$ cat src/rtl/ahb2apb_if.sv
// AHB-Lite slave / APB master signal bundle for the AHB-to-APB bridge.
// The slave modport is the bridge's view; the master modport is the surrounding bus side.
interface ahb2apb_if;
  logic        HSEL;
  logic [31:0] HADDR;
  logic [1:0]  HTRANS;
  logic        HWRITE;
  logic        HREADY;
  logic [31:0] HWDATA;
  logic [31:0] HRDATA;
  logic        HREADYOUT;
  logic [1:0]  HRESP;
  logic [15:0] PSEL;
  logic        PENABLE;
  logic [31:0] PADDR;
  logic        PWRITE;
  logic [31:0] PWDATA;
  logic [31:0] PRDATA;
  logic        PREADY;
  logic        PSLVERR;

  modport slave (
    input  HSEL, HADDR, HTRANS, HWRITE, HREADY, HWDATA,
    output HRDATA, HREADYOUT, HRESP,
    output PSEL, PENABLE, PADDR, PWRITE, PWDATA,
    input  PRDATA, PREADY, PSLVERR
  );

  modport master (
    output HSEL, HADDR, HTRANS, HWRITE, HREADY, HWDATA,
    input  HRDATA, HREADYOUT, HRESP,
    input  PSEL, PENABLE, PADDR, PWRITE, PWDATA,
    output PRDATA, PREADY, PSLVERR
  );
endinterface

$ cat src/rtl/ahb2apb_bridge.sv
// AHB-Lite slave to APB master bridge for 16 peripherals: address decode to one-hot PSEL,
// SETUP/ACCESS sequencing, PREADY timeout abort and two-cycle AHB ERROR response.
module ahb2apb_bridge #(
  parameter int unsigned SLOT_LSB = 12,
  parameter int unsigned TIMEOUT  = 255
) (
  input  logic       PCLK,
  input  logic       PRST_N,
  ahb2apb_if.slave   bus
);
  localparam int unsigned AW     = 32;
  localparam int unsigned DW     = 32;
  localparam int unsigned NSLV   = 16;
  localparam int unsigned SLOT_W = 4;
  localparam int unsigned CNT_W  = (TIMEOUT < 2) ? 1 : $clog2(TIMEOUT + 1);
  localparam logic [1:0]  RESP_OKAY  = 2'b00;
  localparam logic [1:0]  RESP_ERROR = 2'b01;

  typedef enum logic [2:0] {
    S_IDLE, S_WDATA, S_SETUP, S_ACCESS, S_DONE, S_ERR1, S_ERR2
  } state_e;

  state_e            state_q, state_d;
  logic [NSLV-1:0]   psel_q, psel_d;
  logic              penable_q, penable_d;
  logic [AW-1:0]     paddr_q, paddr_d;
  logic              pwrite_q, pwrite_d;
  logic [DW-1:0]     pwdata_q, pwdata_d;
  logic [DW-1:0]     hrdata_q, hrdata_d;
  logic              hreadyout_q, hreadyout_d;
  logic [1:0]        hresp_q, hresp_d;
  logic [CNT_W-1:0]  cnt_q, cnt_d;
  logic              accept_c;
  logic              timeout_c;
  logic              unused_htrans;

  assign unused_htrans = bus.HTRANS[0];

  // Next-state and registered-output computation; outputs follow the state being entered.
  always_comb begin
    state_d   = state_q;
    paddr_d   = paddr_q;
    pwrite_d  = pwrite_q;
    pwdata_d  = pwdata_q;
    hrdata_d  = hrdata_q;
    cnt_d     = cnt_q;
    accept_c  = bus.HSEL & bus.HREADY & bus.HTRANS[1];
    timeout_c = (TIMEOUT != 0) && ((32'(cnt_q) + 32'd1) == 32'(TIMEOUT));

    case (state_q)
      S_IDLE, S_DONE: begin
        state_d = S_IDLE;
        if (accept_c) begin
          paddr_d  = bus.HADDR;
          pwrite_d = bus.HWRITE;
          state_d  = bus.HWRITE ? S_WDATA : S_SETUP;
        end
      end
      S_WDATA: begin
        pwdata_d = bus.HWDATA;
        state_d  = S_SETUP;
      end
      S_SETUP: state_d = S_ACCESS;
      S_ACCESS: begin
        if (bus.PREADY) begin
          if (bus.PSLVERR) begin
            state_d = S_ERR1;
          end else begin
            if (!pwrite_q) hrdata_d = bus.PRDATA;
            state_d = S_DONE;
          end
        end else begin
          cnt_d = cnt_q + CNT_W'(1);
          if (timeout_c) state_d = S_ERR1;
        end
      end
      S_ERR1:  state_d = S_ERR2;
      S_ERR2:  state_d = S_IDLE;
      default: state_d = S_IDLE;
    endcase

    if (state_d == S_SETUP) cnt_d = '0;

    psel_d = '0;
    if (state_d == S_SETUP || state_d == S_ACCESS)
      psel_d = NSLV'(1) << paddr_d[SLOT_LSB +: SLOT_W];
    penable_d   = (state_d == S_ACCESS);
    hreadyout_d = (state_d inside {S_IDLE, S_DONE, S_ERR2});
    hresp_d     = (state_d inside {S_ERR1, S_ERR2}) ? RESP_ERROR : RESP_OKAY;
  end

  always_ff @(posedge PCLK) begin
    if (!PRST_N) begin
      state_q     <= S_IDLE;
      psel_q      <= '0;
      penable_q   <= 1'b0;
      paddr_q     <= '0;
      pwrite_q    <= 1'b0;
      pwdata_q    <= '0;
      hrdata_q    <= '0;
      hreadyout_q <= 1'b1;
      hresp_q     <= RESP_OKAY;
      cnt_q       <= '0;
    end else begin
      state_q     <= state_d;
      psel_q      <= psel_d;
      penable_q   <= penable_d;
      paddr_q     <= paddr_d;
      pwrite_q    <= pwrite_d;
      pwdata_q    <= pwdata_d;
      hrdata_q    <= hrdata_d;
      hreadyout_q <= hreadyout_d;
      hresp_q     <= hresp_d;
      cnt_q       <= cnt_d;
    end
  end

  assign bus.PSEL      = psel_q;
  assign bus.PENABLE   = penable_q;
  assign bus.PADDR     = paddr_q;
  assign bus.PWRITE    = pwrite_q;
  assign bus.PWDATA    = pwdata_q;
  assign bus.HRDATA    = hrdata_q;
  assign bus.HREADYOUT = hreadyout_q;
  assign bus.HRESP     = hresp_q;
endmodule

$ cat src/flat_wrapper.sv
// flat-port wrapper written by rule: the top's interface ports become plain ports
module ahb2apb_bridge_flat 
#(
  parameter int unsigned SLOT_LSB = 12,
  parameter int unsigned TIMEOUT  = 255
)
  (PCLK, PRST_N, bus_HSEL, bus_HADDR, bus_HTRANS, bus_HWRITE, bus_HREADY, bus_HWDATA, bus_HRDATA, bus_HREADYOUT, bus_HRESP, bus_PSEL, bus_PENABLE, bus_PADDR, bus_PWRITE, bus_PWDATA, bus_PRDATA, bus_PREADY, bus_PSLVERR);
  ahb2apb_if bus_i ();
  input  logic PCLK;
  input  logic PRST_N;
  input wire logic [$bits(bus_i.HSEL)-1:0] bus_HSEL;
  input wire logic [$bits(bus_i.HADDR)-1:0] bus_HADDR;
  input wire logic [$bits(bus_i.HTRANS)-1:0] bus_HTRANS;
  input wire logic [$bits(bus_i.HWRITE)-1:0] bus_HWRITE;
  input wire logic [$bits(bus_i.HREADY)-1:0] bus_HREADY;
  input wire logic [$bits(bus_i.HWDATA)-1:0] bus_HWDATA;
  output wire logic [$bits(bus_i.HRDATA)-1:0] bus_HRDATA;
  output wire logic [$bits(bus_i.HREADYOUT)-1:0] bus_HREADYOUT;
  output wire logic [$bits(bus_i.HRESP)-1:0] bus_HRESP;
  output wire logic [$bits(bus_i.PSEL)-1:0] bus_PSEL;
  output wire logic [$bits(bus_i.PENABLE)-1:0] bus_PENABLE;
  output wire logic [$bits(bus_i.PADDR)-1:0] bus_PADDR;
  output wire logic [$bits(bus_i.PWRITE)-1:0] bus_PWRITE;
  output wire logic [$bits(bus_i.PWDATA)-1:0] bus_PWDATA;
  input wire logic [$bits(bus_i.PRDATA)-1:0] bus_PRDATA;
  input wire logic [$bits(bus_i.PREADY)-1:0] bus_PREADY;
  input wire logic [$bits(bus_i.PSLVERR)-1:0] bus_PSLVERR;
  assign bus_i.HSEL = bus_HSEL;
  assign bus_i.HADDR = bus_HADDR;
  assign bus_i.HTRANS = bus_HTRANS;
  assign bus_i.HWRITE = bus_HWRITE;
  assign bus_i.HREADY = bus_HREADY;
  assign bus_i.HWDATA = bus_HWDATA;
  assign bus_HRDATA = bus_i.HRDATA;
  assign bus_HREADYOUT = bus_i.HREADYOUT;
  assign bus_HRESP = bus_i.HRESP;
  assign bus_PSEL = bus_i.PSEL;
  assign bus_PENABLE = bus_i.PENABLE;
  assign bus_PADDR = bus_i.PADDR;
  assign bus_PWRITE = bus_i.PWRITE;
  assign bus_PWDATA = bus_i.PWDATA;
  assign bus_i.PRDATA = bus_PRDATA;
  assign bus_i.PREADY = bus_PREADY;
  assign bus_i.PSLVERR = bus_PSLVERR;
  ahb2apb_bridge #(.SLOT_LSB(SLOT_LSB), .TIMEOUT(TIMEOUT)) u_core (.PCLK(PCLK), .PRST_N(PRST_N), .bus(bus_i));
endmodule
$ cat config.mk
export PLATFORM = ihp-sg13g2
export DESIGN_NAME = ahb2apb_bridge_flat
export DESIGN_NICKNAME = d
export VERILOG_FILES = /design/src/rtl/ahb2apb_if.sv /design/src/rtl/ahb2apb_bridge.sv /design/src/flat_wrapper.sv
export SDC_FILE = /design/constraint.sdc
export NUM_CORES = 1
export LEC_CHECK = 0
export ABC_AREA = 1
export BUFFER_PORTS_ARGS = -buffer_cell sg13g2_buf_2
export CORE_MARGIN = 22
export CORE_UTILIZATION = 35
export CTS_BUF_LIST = sg13g2_buf_8
export DETAILED_ROUTE_END_ITERATION = 7
export PLACE_DENSITY_LB_ADDON = 0.3
export SYNTH_ARGS = -nofsm -noshare
export SYNTH_HDL_FRONTEND = slang
export SYNTH_SLANG_ARGS = --single-unit
$ cat constraint.sdc
create_clock -name PCLK -period 1.2 [get_ports PCLK]
set_input_delay 0.18 -clock PCLK [delete_from_list [all_inputs] [get_ports PCLK]]
set_output_delay 0.18 -clock PCLK [all_outputs]
set_load 0.005 [all_outputs]
After elaboration in Yosys (flattened, before gate mapping)
Index checks and enable logic that the tools add are counted.
{"block": "word_totals", "reg_bits": 128, "latchBits": 0, "ramBits": 0, "mem_bits_ro": 0, "input_bits": 105, "out_inout_bits": 117, "word_cells": 51, "mem_count": 0}
{"block": "classes", "n_addsub": 2, "n_mul": 0, "div": 0, "order_cmp": 0, "eq_ne": 11, "shift": 1, "n_mux": 9, "bitwise": 6, "n_reduce_logical": 11}
{"cell": "$eq A32 B8 Y1 const B", "n": 1}
{"cell": "$mux W16", "n": 2}
{"cell": "$shl A1 B4 Y16 const A", "n": 1}
{"cell": "$eq A3 B3 Y1 const B", "n": 5}
{"cell": "$pmux W3 S5", "n": 1}
{"cell": "$eq A3 B2 Y1 const B", "n": 4}
{"cell": "$add A8 B1 Y9 const B", "n": 1}
{"cell": "$mux W3", "n": 3}
{"cell": "$add A8 B1 Y8 const B", "n": 1}
{"cell": "$logic_not A3 Y1", "n": 2}
{"cell": "$reduce_and A2 Y1", "n": 3}
{"cell": "$not A1 Y1", "n": 4}
{"cell": "$reduce_and A4 Y1", "n": 1}
{"cell": "$reduce_or A2 Y1", "n": 2}
{"cell": "$eq A3 B1 Y1 const B", "n": 1}
{"cell": "$reduce_bool A3 Y1", "n": 1}
{"cell": "$and A1 B1 Y1", "n": 2}
{"cell": "$mux W1", "n": 2}
{"cell": "$mux W2", "n": 1}
{"cell": "$reduce_bool A2 Y1", "n": 1}
{"cell": "$logic_or A1 B1 Y1", "n": 1}

Depth between registers and ports, before layout
Gate-level depths: netlist of the first run.
{"block": "logic_depth", "depth_word": 8, "ltp_mapped": 10, "ltp_nobuf": 10}

Worst setup path after synthesis of the first run
Ideal clock, no wire load.
{"block": "synth_path", "path_type": "register to register", "from": "register u_core.cnt_q[2]", "to": "register u_core.psel_q[0] (netlist: u_core.bus.PSEL[0])", "arrival_time_ps": 995, "path_slack_ps": 86, "stages_incl_launch_ff": 10, "path_buffers": 1, "path_cell_list": "dfrbpq_1 > nand3_1 > nor3_2 > nand3_1 > nand3_1 > nand2_1 > a21oi_2 > nand3_1 > buf_4 > nor2b_2"}
{"block": "synth_via", "elab_chain_len": 8, "elab_cells_between_ends": 9}
{"item": "from (decl)", "line": "ahb2apb_bridge.sv:32", "rtl": "logic [CNT_W-1:0] cnt_q, cnt_d;"}
{"item": "from (signal assigned)", "line": "ahb2apb_bridge.sv:114", "rtl": "cnt_q <= cnt_d;"}
{"item": "$add A8 B1 Y9 (*)", "line": "ahb2apb_bridge.sv:48", "rtl": "timeout_c = (TIMEOUT != 0) && ((32'(cnt_q) + 32'd1) == 32'(TIMEOUT));"}
{"item": "$eq A32 B8 Y1 (*)", "line": "ahb2apb_bridge.sv:48"}
{"item": "$mux W3 (*)", "line": "ahb2apb_bridge.sv:74", "rtl": "if (timeout_c) state_d = S_ERR1;"}
{"item": "$mux W3 (*)", "line": "ahb2apb_bridge.sv:65", "rtl": "if (bus.PREADY) begin"}
{"item": "$pmux W3 S5 (*)", "line": "ahb2apb_bridge.sv:50", "rtl": "case (state_q)"}
{"item": "$eq A3 B2 Y1", "line": "ahb2apb_bridge.sv:85", "rtl": "if (state_d == S_SETUP || state_d == S_ACCESS)"}
{"item": "$logic_or A1 B1 Y1 (*)", "line": "ahb2apb_bridge.sv:85"}
{"item": "$reduce_and A2 Y1 (no line) (*)"}
{"item": "to (signal assigned)", "line": "ahb2apb_bridge.sv:106", "rtl": "psel_q <= psel_d;"}
{"item": "to (decl)", "line": "ahb2apb_bridge.sv:24", "rtl": "logic [NSLV-1:0] psel_q, psel_d;"}
Mark *: on every way between the ends. The rest lies on a longest branch, timed or not.
A chain may end at the register's enable or synchronous reset.

Worst setup path in the final report of the first run
{"block": "layout_path", "from": "register u_core.cnt_q[4]", "to": "register u_core.hresp_q[0] (netlist: u_core.bus.HRESP[0])"}
{"block": "layout_via", "elab_chain_len": 8, "elab_cells_between_ends": 9}
{"item": "$add A8 B1 Y9 (*)", "line": "ahb2apb_bridge.sv:48"}
{"item": "$eq A32 B8 Y1 (*)", "line": "ahb2apb_bridge.sv:48"}
{"item": "$mux W3 (*)", "line": "ahb2apb_bridge.sv:74"}
{"item": "$mux W3 (*)", "line": "ahb2apb_bridge.sv:65"}
{"item": "$pmux W3 S5 (*)", "line": "ahb2apb_bridge.sv:50"}
{"item": "$eq A3 B3 Y1", "line": "ahb2apb_bridge.sv:89", "rtl": "hresp_d = (state_d inside {S_ERR1, S_ERR2}) ? RESP_ERROR : RESP_OKAY;"}
{"item": "$reduce_bool A2 Y1 (*)", "line": "ahb2apb_bridge.sv:89"}
{"item": "$mux W1 (*)", "line": "ahb2apb_bridge.sv:89"}
{"item": "to (signal assigned)", "line": "ahb2apb_bridge.sv:113", "rtl": "hresp_q <= hresp_d;"}
{"item": "to (decl)", "line": "ahb2apb_bridge.sv:31", "rtl": "logic [1:0] hresp_q, hresp_d;"}
Marks and branches as above.

==> results of run 1 <==
==> repair_timing <==
item                                    4_1_cts  5_1_grt
pin swaps                                     5        8
endpoints found under the setup margin       25       71
gates resized for setup                       3       24
setup buffers                                 1       10
hold buffers                                  0        0
==> report_power, final <==
part	internal, mW	switching [mW]	total, mW
clock network	2.98	1.38	4.36
registers	5.94	0.0477	5.99
logic	0.320	0.347	0.667
total	9.24	1.77	11.0
==> cell usage after synthesis (3+ instances only) <==
master	number	share of area
dfrbpq_1	127	0.64
inv_1	107	0.059
o21ai_1	100	0.093
a21oi_1	98	0.091
buf_1	31	0.023
nor2_1	25	0.019
nand2_1	19	0.014
nor2b_2	16	0.021
nand2b_1	7	0.0065
nand3_1	7	0.0065
nor2b_1	5	0.0046
nand2_2	3	0.0033
==> sequential cells by signal, indices dropped and copies added, names as in the netlist <==
signal and count:
u_core.bus.PWRITE 1, u_core.bus.PADDR 32, u_core.bus.HRDATA 32, u_core.state_q 3
u_core.bus.PSEL 16, u_core.bus.PWDATA 32, u_core.bus.HRESP 1, u_core.cnt_q 8
u_core.bus.PENABLE 1, u_core.bus.HREADYOUT 1
==> path summary, 6_finish.rpt <==
kind                                                    startpoint  slack, ps                                 end
worst max register to register        u_core.cnt_q[4]$_SDFFE_PP0P_        -50      u_core.bus.HRESP[0]$_SDFF_PN0_
worst min register to register  u_core.bus.PWDATA[18]$_SDFFE_PN0P_        280  u_core.bus.PWDATA[18]$_SDFFE_PN0P_
worst max-delay path                  u_core.cnt_q[4]$_SDFFE_PP0P_        -50      u_core.bus.HRESP[0]$_SDFF_PN0_
worst min-delay path                                  bus_HADDR[6]         50    u_core.bus.PADDR[6]$_SDFFE_PN0P_
==> worst max-delay path: cells and delay by family (launching register included) <==
kind                   cells  cell delay [ps]
AND/OR/NAND/NOR            9              740
flip-flops                 1              180
buffers and inverters      2              130
AO/OA/AOI/OAI              1               60
==> kinds of logic (layout without fill, tap and decap cells) <==
kind of cell	after synthesis	in the layout	synth area share
AOI/OAI and AO/OA	200	200	0.186
other	2	128	0.00148
xor gates and xnor gates	3	3	0.00445
buffers and inverters	144	469	0.0906
and+or+nand+nor	88	88	0.0817
DFF	127	127	0.635
==> final cells by class <==
cell class	instances	share of cell area
Sequential cell	127	0.431
Timing Repair Buffer	310	0.195
Multi-Input combinational cell	291	0.188
Clock buffer	49	0.0800
Tie cell	128	0.0643
Inverter	109	0.0416
Clock inverter	1	0.000377
==> layer usage <==
metal	part of all wire	up-vias	GRT usage
Metal2	0.54	2078	0.177
Metal5	0	-	0
Metal3	0.45	37	0.115
Metal4	0.013	0	0
Metal1	-	2688	-
==> metrics by stage <==
step / util / setup WS [ps] / TNS (ps)
after floorplan: - / 86.3 / 0
after global placement: 0.471 / -24.5 / -462
after detailed placement: 0.471 / -60.7 / -1130
after CTS: 0.514 / -66.2 / -968
after global routing: 0.520 / -164 / -3880
final: 0.520 / -49.3 / -748
==> key figures, run 1 <==
Floorplan
  • Die Width: 211 um
  • Num rows: 44
  • Die height: 211 um
  • Starting density of the core: 0.352
  • Die Footprint: between 0.04 and 0.05 mm^2
  • N_taps: 0
  • Core Region: 0.0278 mm^2
  • Io pins: 222

Power and ir drop
  • Pleak: 918 nW
  • Pwr Total: 11.0 mW
  • Cell Pwr Density: 763 mW/mm^2
  • VDD IR-drop max: ~14 mV

Timing
  • Relative slew slack: 0.917
  • Final hold vios: 0
  • Unrepaired setup endpoints after global routing: true
  • Min setup slack post-route: -49.3 ps
  • Worst-Margin Slew: 207 ps
  • Hold Slack: 45.6 ps
  • Setup Skew: around 4.6 ps
  • Fin crit share: 1.04
  • Fmax achieved: between 800 and 900 MHz
  • Tmin final: between 1000 and 1500 ps
  • Final setup violation count: 26
  • Max-fanout violation count: 1
  • Max-slew violations: 0

Place
  • Routability cong.: 0.601
  • Cell Count Post-Placement: roughly 950
  • Final HPWL DP: 19100 um
  • Port Buffers: around 220
  • DP Area: 0.0131 mm^2

Logic synthesis
  • Ys Warns: 1
  • Syn Inst Count: 564
  • Mapped cell area: around 0.0098 mm^2
  • #FFs+latches synth: 127
  • Post-synth cell types: 28
  • Mean Syn Cell Area: 17.4 um^2
  • Predominant post-synthesis flop cell: dfrbpq_1
  • Sequential fraction of the synthesis area: 0.635

Critical path
  • Worst Setup Start Kind: flop
  • CP Capture Type: flop
  • Critical path type: reg2reg
  • Crit-path max FO: 3
  • Critical Path Max Stage Delay: between 150 and 200 ps
  • Reg2reg path depth: 12
  • Crit-path cells: nand3_1 > nor3_2 > nand2_2 > nand2_2 > nand3_1 > nand2_2 > buf_1 > buf_1 > nand2_1 > nand2_1 > nand2_2 > a21oi_2
  • WP data arrival: 1420 ps
  • Critical path's slowest cell: dfrbpq_2
  • Most used cell, CP: nand2_2
  • WP data required: about 1400 ps

Cells and area
  • Fin nets: about 1100
  • Fill cells: roughly 1600
  • Share of cells above drive strength 1: 0.325
  • Post-Layout Inst Area: 0.0144 mm^2
  • Area Overhead vs Synth: 47.5%
  • Area of the multi-input gates: ~0.0027 mm^2
  • # diodes: 0
  • Final cell count without fillers: just over 1000
  • Commonest cells after routing, fill and taps aside: 231 x buf_2, 127 x tiehi, 126 x dfrbpq_1, 108 x inv_1, 100 x o21ai_1
  • FF+latch area: 0.00622 mm^2
  • Commonest non-fill, non-tap cell in the layout: buf_2

Routing
  • Metal2 wire length: 12800 um
  • Vias per inst: 4.73
  • Residual DRC: 0
  • Final WL: 23600 um
  • DR iter-0 viols: approximately 180
  • DR WL Metal3: around 11000 um
  • Vias: 4803
  • First-pass iteration count of the detailed router: 4
  • Avg WL per Cell: around 23 um
  • Antenna-violating nets left: 0
  • Metal4 WL: 306 um

Clocking
  • TritonCTS Buffers: 49
  • CTS tree: done
  • Clk buf depth: 3
  • Clock sinks: 127
  • Root Buffer Master: buf_8
  • Clk pin slew, worst setup/hold paths: 20 ps
  • Clock Latency Late Sink: 300 ps
  • H-tree depth: 5

Min path
  • WHS Path Cells: 3
  • Hold Path Class: in2reg

Global routing
  • Total GRT Usage: 0.0711
  • First-pass GRT wire length: 35200 um
  • Initial antenna violation count: 0
  • Grt total ovfl: 0
  • Number of global-route vias before repair: 5004
  • Pin count of the biggest net entering global routing: 17

Run
  • Max Cap Viol: 0

Run status
  • Status: finished, violations left
  • Violated checks: fanout limit, setup timing
No activity file was read; power rests on OpenSTA's default activity.
==> inputs of run 2 (changes only) <==
--- a/config.mk
+++ b/config.mk
@@ -5,7 +5,6 @@
 export SDC_FILE = /design/constraint.sdc
 export NUM_CORES = 1
 export LEC_CHECK = 0
-export ABC_AREA = 1
 export BUFFER_PORTS_ARGS = -buffer_cell sg13g2_buf_2
 export CORE_MARGIN = 22
 export CORE_UTILIZATION = 35
==> run 2 against run 1 <==
  * The flow finishes with violations (fanout limit)
  * Largest power group unchanged
  * Clock skew fell by 0.62 ps
  * Critical path type unchanged
  * Critical endpoint is now u_core.bus.PSEL[2]$_SDFF_PP0_
  * Setup slack gained 130 ps
  * Highest routed layer unchanged
  * Fmax rose by 11%
  * Final cell count down 0.30%
==> key figures, run 2 <==
Critical path
  • Crit-path max FO: 8
  • Reg-to-reg slack, setup: approximately 76 ps
  • Worst Setup Start Kind: flop
  • WP data required: ~1400 ps
  • R2R Path End: u_core.bus.PSEL[2]$_SDFF_PP0_
  • Reg2reg path depth: 7
  • WP data arrival: 1300 ps
  • CP Capture Type: flop
  • Critical path type: reg2reg
  • Launching point of the worst reg2reg path: u_core.state_q[1]$_SDFF_PN0_

Cells and area
  • # diodes: 0
  • Area Overhead vs Synth: 45.0%
  • Final cell count without fillers: 1012
  • Share of cells above drive strength 1: 0.311
  • Final core occ: 0.511
  • Commonest non-fill, non-tap cell in the layout: buf_2
  • Commonest cells after routing, fill and taps aside: 236 x buf_2, 127 x tiehi, 126 x dfrbpq_1, 100 x a21oi_1, 99 x nand2_1
  • Fin nets: 1118
  • Fill cells: between 1500 and 2000

Logic synthesis
  • Simple-gate area share of the yosys netlist: 0.190
  • Mux cell area share after synthesis: 0.0124
  • Syn Inst Count: 578
  • Ys Warns: 1
  • Compound-gate portion of the synthesized area: 0.123
  • #FFs+latches synth: between 100 and 150
  • Xor-xnor portion of the synthesized cell area: 0.0114
  • Mapped cell area: 0.0102 mm^2
  • Predominant post-synthesis flop cell: dfrbpq_1
  • Post-synth top area share: 0.609
  • Synth area leader: dfrbpq_1
  • Post-synth cell types: 27
  • Mean Syn Cell Area: 17.7 um^2
  • Synth cell count leaders: 127 x dfrbpq_1, 100 x a21oi_1, 99 x nand2_1
  • Largest family of logic cells by synthesized area: simple AND/OR/NAND/NOR gates
  • Sequential fraction of the synthesis area: 0.609
  • Top-count cell post-synth: dfrbpq_1
  • Area contributors post-synth: dfrbpq_1 61%, a21oi_1 8.9%, nand2_1 7.0%

Run status
  • Violated checks: fanout limit
  • Status: finished, violations left

Floorplan
  • Die Footprint: 0.0462 mm^2
  • Die height: 215 um
  • N_taps: 0
  • Starting density of the core: 0.353
  • Core Region: 0.0290 mm^2
  • Io pins: 222
  • Die Width: 215 um
  • Num rows: 45

Timing
  • Tmin final: 1120 ps
  • Fin crit share: 0.937
  • Setup Skew: 4.01 ps
  • Relative slew slack: 0.903
  • Final setup violation count: 0
  • Unrepaired setup endpoints after global routing: true
  • Max-fanout violation count: 1
  • Final hold vios: 0
  • Fin Setup TNS: 0 ps
  • Fmax achieved: 890 MHz
  • Max-slew violations: 0
  • Min setup slack post-route: 75.8 ps
  • Worst-Margin Slew: approximately 240 ps

Global routing
  • Grt total ovfl: 0
  • Number of global-route vias before repair: about 5400
  • Pin count of the biggest net entering global routing: 17
  • Total GRT Usage: 0.0706
  • Initial antenna violation count: 0
  • First-pass GRT wire length: 36200 um

Clocking
  • Clk pin slew, worst setup/hold paths: 20 ps
  • Post-CTS Hold Fix Bufs: 0
  • Root Buffer Master: buf_8
  • H-tree depth: 5
  • Clock sinks: between 100 and 150
  • Clk buf depth: 3
  • TritonCTS Buffers: slightly below 50
  • Clock Latency Late Sink: 300 ps
  • CTS tree: done

Routing
  • Metal4 WL: between 90 and 100 um
  • DR WL Metal3: 10600 um
  • Metal2 wire length: 13400 um
  • Antenna-violating nets left: 0
  • DR iter-0 viols: 217
  • Vias per inst: 4.91
  • Final WL: 24100 um
  • First-pass iteration count of the detailed router: 4
  • Residual DRC: 0
  • Avg WL per Cell: 23.8 um
  • Vias: 4965

Place
  • Cell Count Post-Placement: 961
  • Post-place setup slack: -90.7 ps
  • Final HPWL DP: 19500 um
  • Port Buffers: around 220
  • Routability cong.: between 0.5 and 0.6

Min path
  • Hold Path Class: in2reg
  • WHS Path Cells: 3
  • Hold Path Sink: u_core.bus.PWDATA[28]$_SDFFE_PN0P_
  • Hold_sp: bus_HWDATA[28]

Run
  • Max Cap Viol: 0

Power and ir drop
  • Pleak: 968 nW
  • Cell Pwr Density: 729 mW/mm^2
  • VDD IR-drop max: around 9.6 mV
## run 2: worst max-delay path by stage
stage          cells after the start                                end                          from
2_1_floorplan                      8      u_core.bus.PSEL[8]$_SDFF_PN0_  u_core.state_q[1]$_SDFF_PN0_
3_3_place_gp                       9  u_core.bus.PADDR[17]$_SDFFE_PN0P_                 bus_HTRANS[1]
3_5_place_dp                       9  u_core.bus.PADDR[17]$_SDFFE_PN0P_                 bus_HTRANS[1]
4_1_cts                            8  u_core.bus.PWDATA[2]$_SDFFE_PN0P_  u_core.state_q[0]$_SDFF_PN0_
5_1_grt                            6       u_core.cnt_q[7]$_SDFFE_PP0P_  u_core.state_q[0]$_SDFF_PN0_
6_report                           7      u_core.bus.PSEL[2]$_SDFF_PP0_  u_core.state_q[1]$_SDFF_PN0_
## run 2: kinds of logic (layout without fill, tap and decap cells)
family	after synthesis	count (layout)
AOI/OAI and AO/OA	138	138
xor gates and xnor gates	8	8
buffers and inverters	61	369
DFF	127	127
muxes	7	7
other	2	128
and+or+nand+nor	235	235
## run 2: layout make-up
| class | instances | area, um^2 | share of cell area |
|---|---|---|---|
| multi-input cells | 388 | 3500 | 0.236 |
| flip-flops and latches | 127 | 6220 | 0.420 |
| repair buffers | 306 | 2930 | 0.198 |
| inverters | 13 | 70.8 | 0.00478 |
| clock buffers | 49 | 1160 | 0.0780 |
| clock inverters | 1 | 5.44 | 0.000367 |
| tie cells | 128 | 929 | 0.0627 |
## run 2: through the flow
stage	hold slack (ps)	total power [mW]	area (um^2)
global placement	288	6.49	13500
floorplan	286	6.20	11100
finish	51.2	10.8	14800
detailed placement	294	6.49	13500
global route	14.0	11.2	14800
CTS	25.9	10.9	14700
## run 2: what timing repair did
action | in CTS | in global routing
setup buffers | 0 | 1
endpoints found under the setup margin | 5 | 95
pin swaps | 0 | 12
resized for setup | 1 | 21
## run 2: metal layers
layer / vias up / global-route usage / share of wire
Metal5: - / 0 / 0
Metal4: 0 / 0 / 0.0041
Metal3: 25 / 0.113 / 0.44
Metal2: 2180 / 0.176 / 0.56
Metal1: 2760 / - / -
## run 2: report_power, final
group,internal (mW),switching (mW),total (mW)
combinational,0.286,0.284,0.570
sequential,5.86,0.0343,5.90
clock,2.98,1.35,4.33
total,9.13,1.67,10.8
## run 2: worst max-delay path: stages (launching register included)
cell	delay (ps)
dfrbpq_2	210
nor2b_2	100
buf_1	90
o21ai_1	100
a21oi_1	100
or4_1	250
buf_8	100
nor2_1	60
==> inputs of run 3 (changes only) <==
--- a/config.mk
+++ b/config.mk
@@ -6,6 +6,7 @@
 export NUM_CORES = 1
 export LEC_CHECK = 0
 export BUFFER_PORTS_ARGS = -buffer_cell sg13g2_buf_2
+export CORE_ASPECT_RATIO = 1.2
 export CORE_MARGIN = 22
 export CORE_UTILIZATION = 35
 export CTS_BUF_LIST = sg13g2_buf_8
==> run 3 against run 2 <==
  * Combinational power barely moved
  * Die area increased by 0.13%
  * The run still ends with fanout limit unresolved
  * Design area up 0.47%
  * Routed wire length about the same
  * Flip-flop and latch count did not move
  * Setup slack worse by 2.0 ps
  * Power hardly changed
==> key figures, run 3 (synthesis gave the netlist of run 2 again) <==
Timing
  • Final setup violation count: 0
  • Max-slew violations: 0
  • Tmin final: 1130 ps
  • Final hold vios: 0
  • Unrepaired setup endpoints after global routing: false
  • Min setup slack post-route: 73.8 ps
  • Worst-Margin Slew: 194 ps
  • Max-fanout violation count: 1
  • Fin crit share: 0.939
  • Relative slew slack: 0.923
  • Setup Skew: 8.74 ps
  • Fmax achieved: 888 MHz

Floorplan
  • Starting density of the core: 0.355
  • Die Footprint: roughly 0.046 mm^2
  • Io pins: 222
  • N_taps: 0
  • Core Region: 0.0288 mm^2
  • Num rows: 49
  • Die height: 231 um
  • Die Width: 200 um

Critical path
  • Reg-to-reg slack, setup: 70 ps
  • Critical path's slowest cell: dfrbpq_1
  • Critical Path Max Stage Delay: 210 ps
  • Launching point of the worst reg2reg path: u_core.state_q[0]$_SDFF_PN0_
  • Reg2reg path depth: 7
  • Worst Setup Start Kind: flop
  • Crit-path cells: nor2b_1 > and2_1 > a221oi_1 > buf_2 > buf_1 > nand2b_1 > nor4_1
  • CP Capture Type: flop
  • R2R Path End: u_core.bus.PSEL[12]$_SDFF_PN0_
  • Critical Path Stages: 7
  • CP Buf/Inv Count: 2
  • Critical path's top delay family: simple AND/OR/NAND/NOR gates
  • WP data required: 1350 ps
  • WP data arrival: between 1000 and 1500 ps
  • Critical path type: reg2reg
  • Crit-path max FO: 4

Power and ir drop
  • Flop pwr share: 0.546
  • Sw frac: 0.155
  • Switching power: 1.67 mW
  • Internal: 9.13 mW
  • Logic gate share of total power: 0.053
  • Cell Pwr Density: 726 mW/mm^2
  • Pwr Total: 10.8 mW
  • Pleak: 953 nW
  • VDD IR-drop max: 5.78 mV
  • Clock share of power: 0.402

Clocking
  • Clock sinks: 127
  • Clk pin slew, worst setup/hold paths: about 20 ps
  • Root Buffer Master: buf_8
  • TritonCTS Buffers: between 40 and 50
  • CTS tree: done
  • Clk buf depth: 3
  • H-tree depth: 5
  • Clock Latency Late Sink: 300 ps

Place
  • Routability cong.: 0.583
  • Cell Count Post-Placement: 969
  • Final HPWL DP: 19700 um
  • Port Buffers: 219
  • Post-place setup slack: -28.7 ps

Cells and area
  • Final cell count without fillers: a little over 1000
  • Commonest cells after routing, fill and taps aside: 241 x buf_2, 127 x tiehi, 126 x dfrbpq_1, 99 x nand2_1, 99 x a21oi_1
  • # diodes: 0
  • Fin nets: 1129
  • Commonest non-fill, non-tap cell in the layout: buf_2
  • Area Overhead vs Synth: 45.6%
  • Share of cells above drive strength 1: 0.310
  • Fill cells: approximately 1700

Routing
  • Avg WL per Cell: approximately 24 um
  • Antenna-violating nets left: 0
  • Final WL: between 20000 and 25000 um
  • First-pass iteration count of the detailed router: 4
  • Vias per inst: 4.88
  • DR iter-0 viols: around 150
  • Vias: 4990
  • Residual DRC: 0

Global routing
  • Total GRT Usage: 0.0699
  • Grt total ovfl: 0
  • First-pass GRT wire length: 36000 um
  • Pin count of the biggest net entering global routing: 17
  • Initial antenna violation count: 0
  • Grt Metal2 use: 0.175
  • Most used routing layer: Metal2
  • Number of global-route vias before repair: around 5300
  • Metal3 GRT Util: 0.111
  • GR Util Metal4: 0

Min path
  • WHS Path Cells: 3
  • Hold_sp: bus_HADDR[0]
  • Hold Path Sink: u_core.bus.PADDR[0]$_SDFFE_PN0P_
  • Hold Path Class: in2reg

Run status
  • Status: finished, violations left
  • Violated checks: fanout limit

Run
  • Max Cap Viol: 0
==> run 3: metal layers <==
layer	up-vias	wire length (um)
Metal5	-	0
Metal4	0	210
Metal3	39	10300
Metal2	2174	13500
Metal1	2777	-
==> run 3: area by class of cell <==
class | count | area [um^2] | area share
Clock buffer | 49 | 1160 | 0.0776
Sequential cell | 127 | 6220 | 0.418
Tie cell | 128 | 929 | 0.0624
Multi-Input combinational cell | 388 | 3460 | 0.232
Timing Repair Buffer | 317 | 3040 | 0.204
Clock inverter | 1 | 5.44 | 0.000366
Inverter | 13 | 70.8 | 0.00475
==> run 3: timing repair <==
item	CTS	global route
hold buffers	0	2
resized for setup	0	12
endpoints found under the hold margin	0	2
endpoints found under the setup margin	0	51
setup buffers	0	2
==> run 3: worst max path at each step <==
stage	slack [ps]	to	start
floorplan	70	u_core.bus.PSEL[8]$_SDFF_PN0_	u_core.state_q[1]$_SDFF_PN0_
global placement	-30	u_core.bus.PSEL[10]$_SDFF_PN0_	bus_HSEL
detailed placement	-30	u_core.bus.PSEL[14]$_SDFF_PN0_	bus_HSEL
CTS	10	u_core.bus.PWDATA[5]$_SDFFE_PN0P_	u_core.state_q[0]$_SDFF_PN0_
global route	3	u_core.bus.PSEL[12]$_SDFF_PN0_	u_core.state_q[0]$_SDFF_PN0_
finish	70	u_core.bus.PSEL[12]$_SDFF_PN0_	u_core.state_q[0]$_SDFF_PN0_
==> run 3: power groups by stage <==
stage                     sequential, mW  clock (mW)  combinational [mW]
final                               5.90        4.34               0.568
after global routing                5.90        4.64               0.632
after CTS                           5.90        4.44               0.556
after detailed placement            5.94           0               0.553
after global placement              5.94           0               0.551
after floorplan                     5.94           0               0.263
==> run 3: worst reg2reg max path, stage by stage, from the launching register on <==
cell	delay [ps]
dfrbpq_1	210
nor2b_1	140
and2_1	120
a221oi_1	80
buf_2	100
buf_1	70
nand2b_1	110
nor4_1	150
==> run 3: stage by stage <==
stage                      util  TNS [ps]  instance area, um^2  hold slack, ps
after floorplan               -         0                11100             286
after global placement    0.473      -175                13600             287
after detailed placement  0.473      -193                13600             290
after CTS                 0.514         0                14800            10.6
after global routing      0.517         0                14900            1.87
final                     0.517         0                14900            47.0
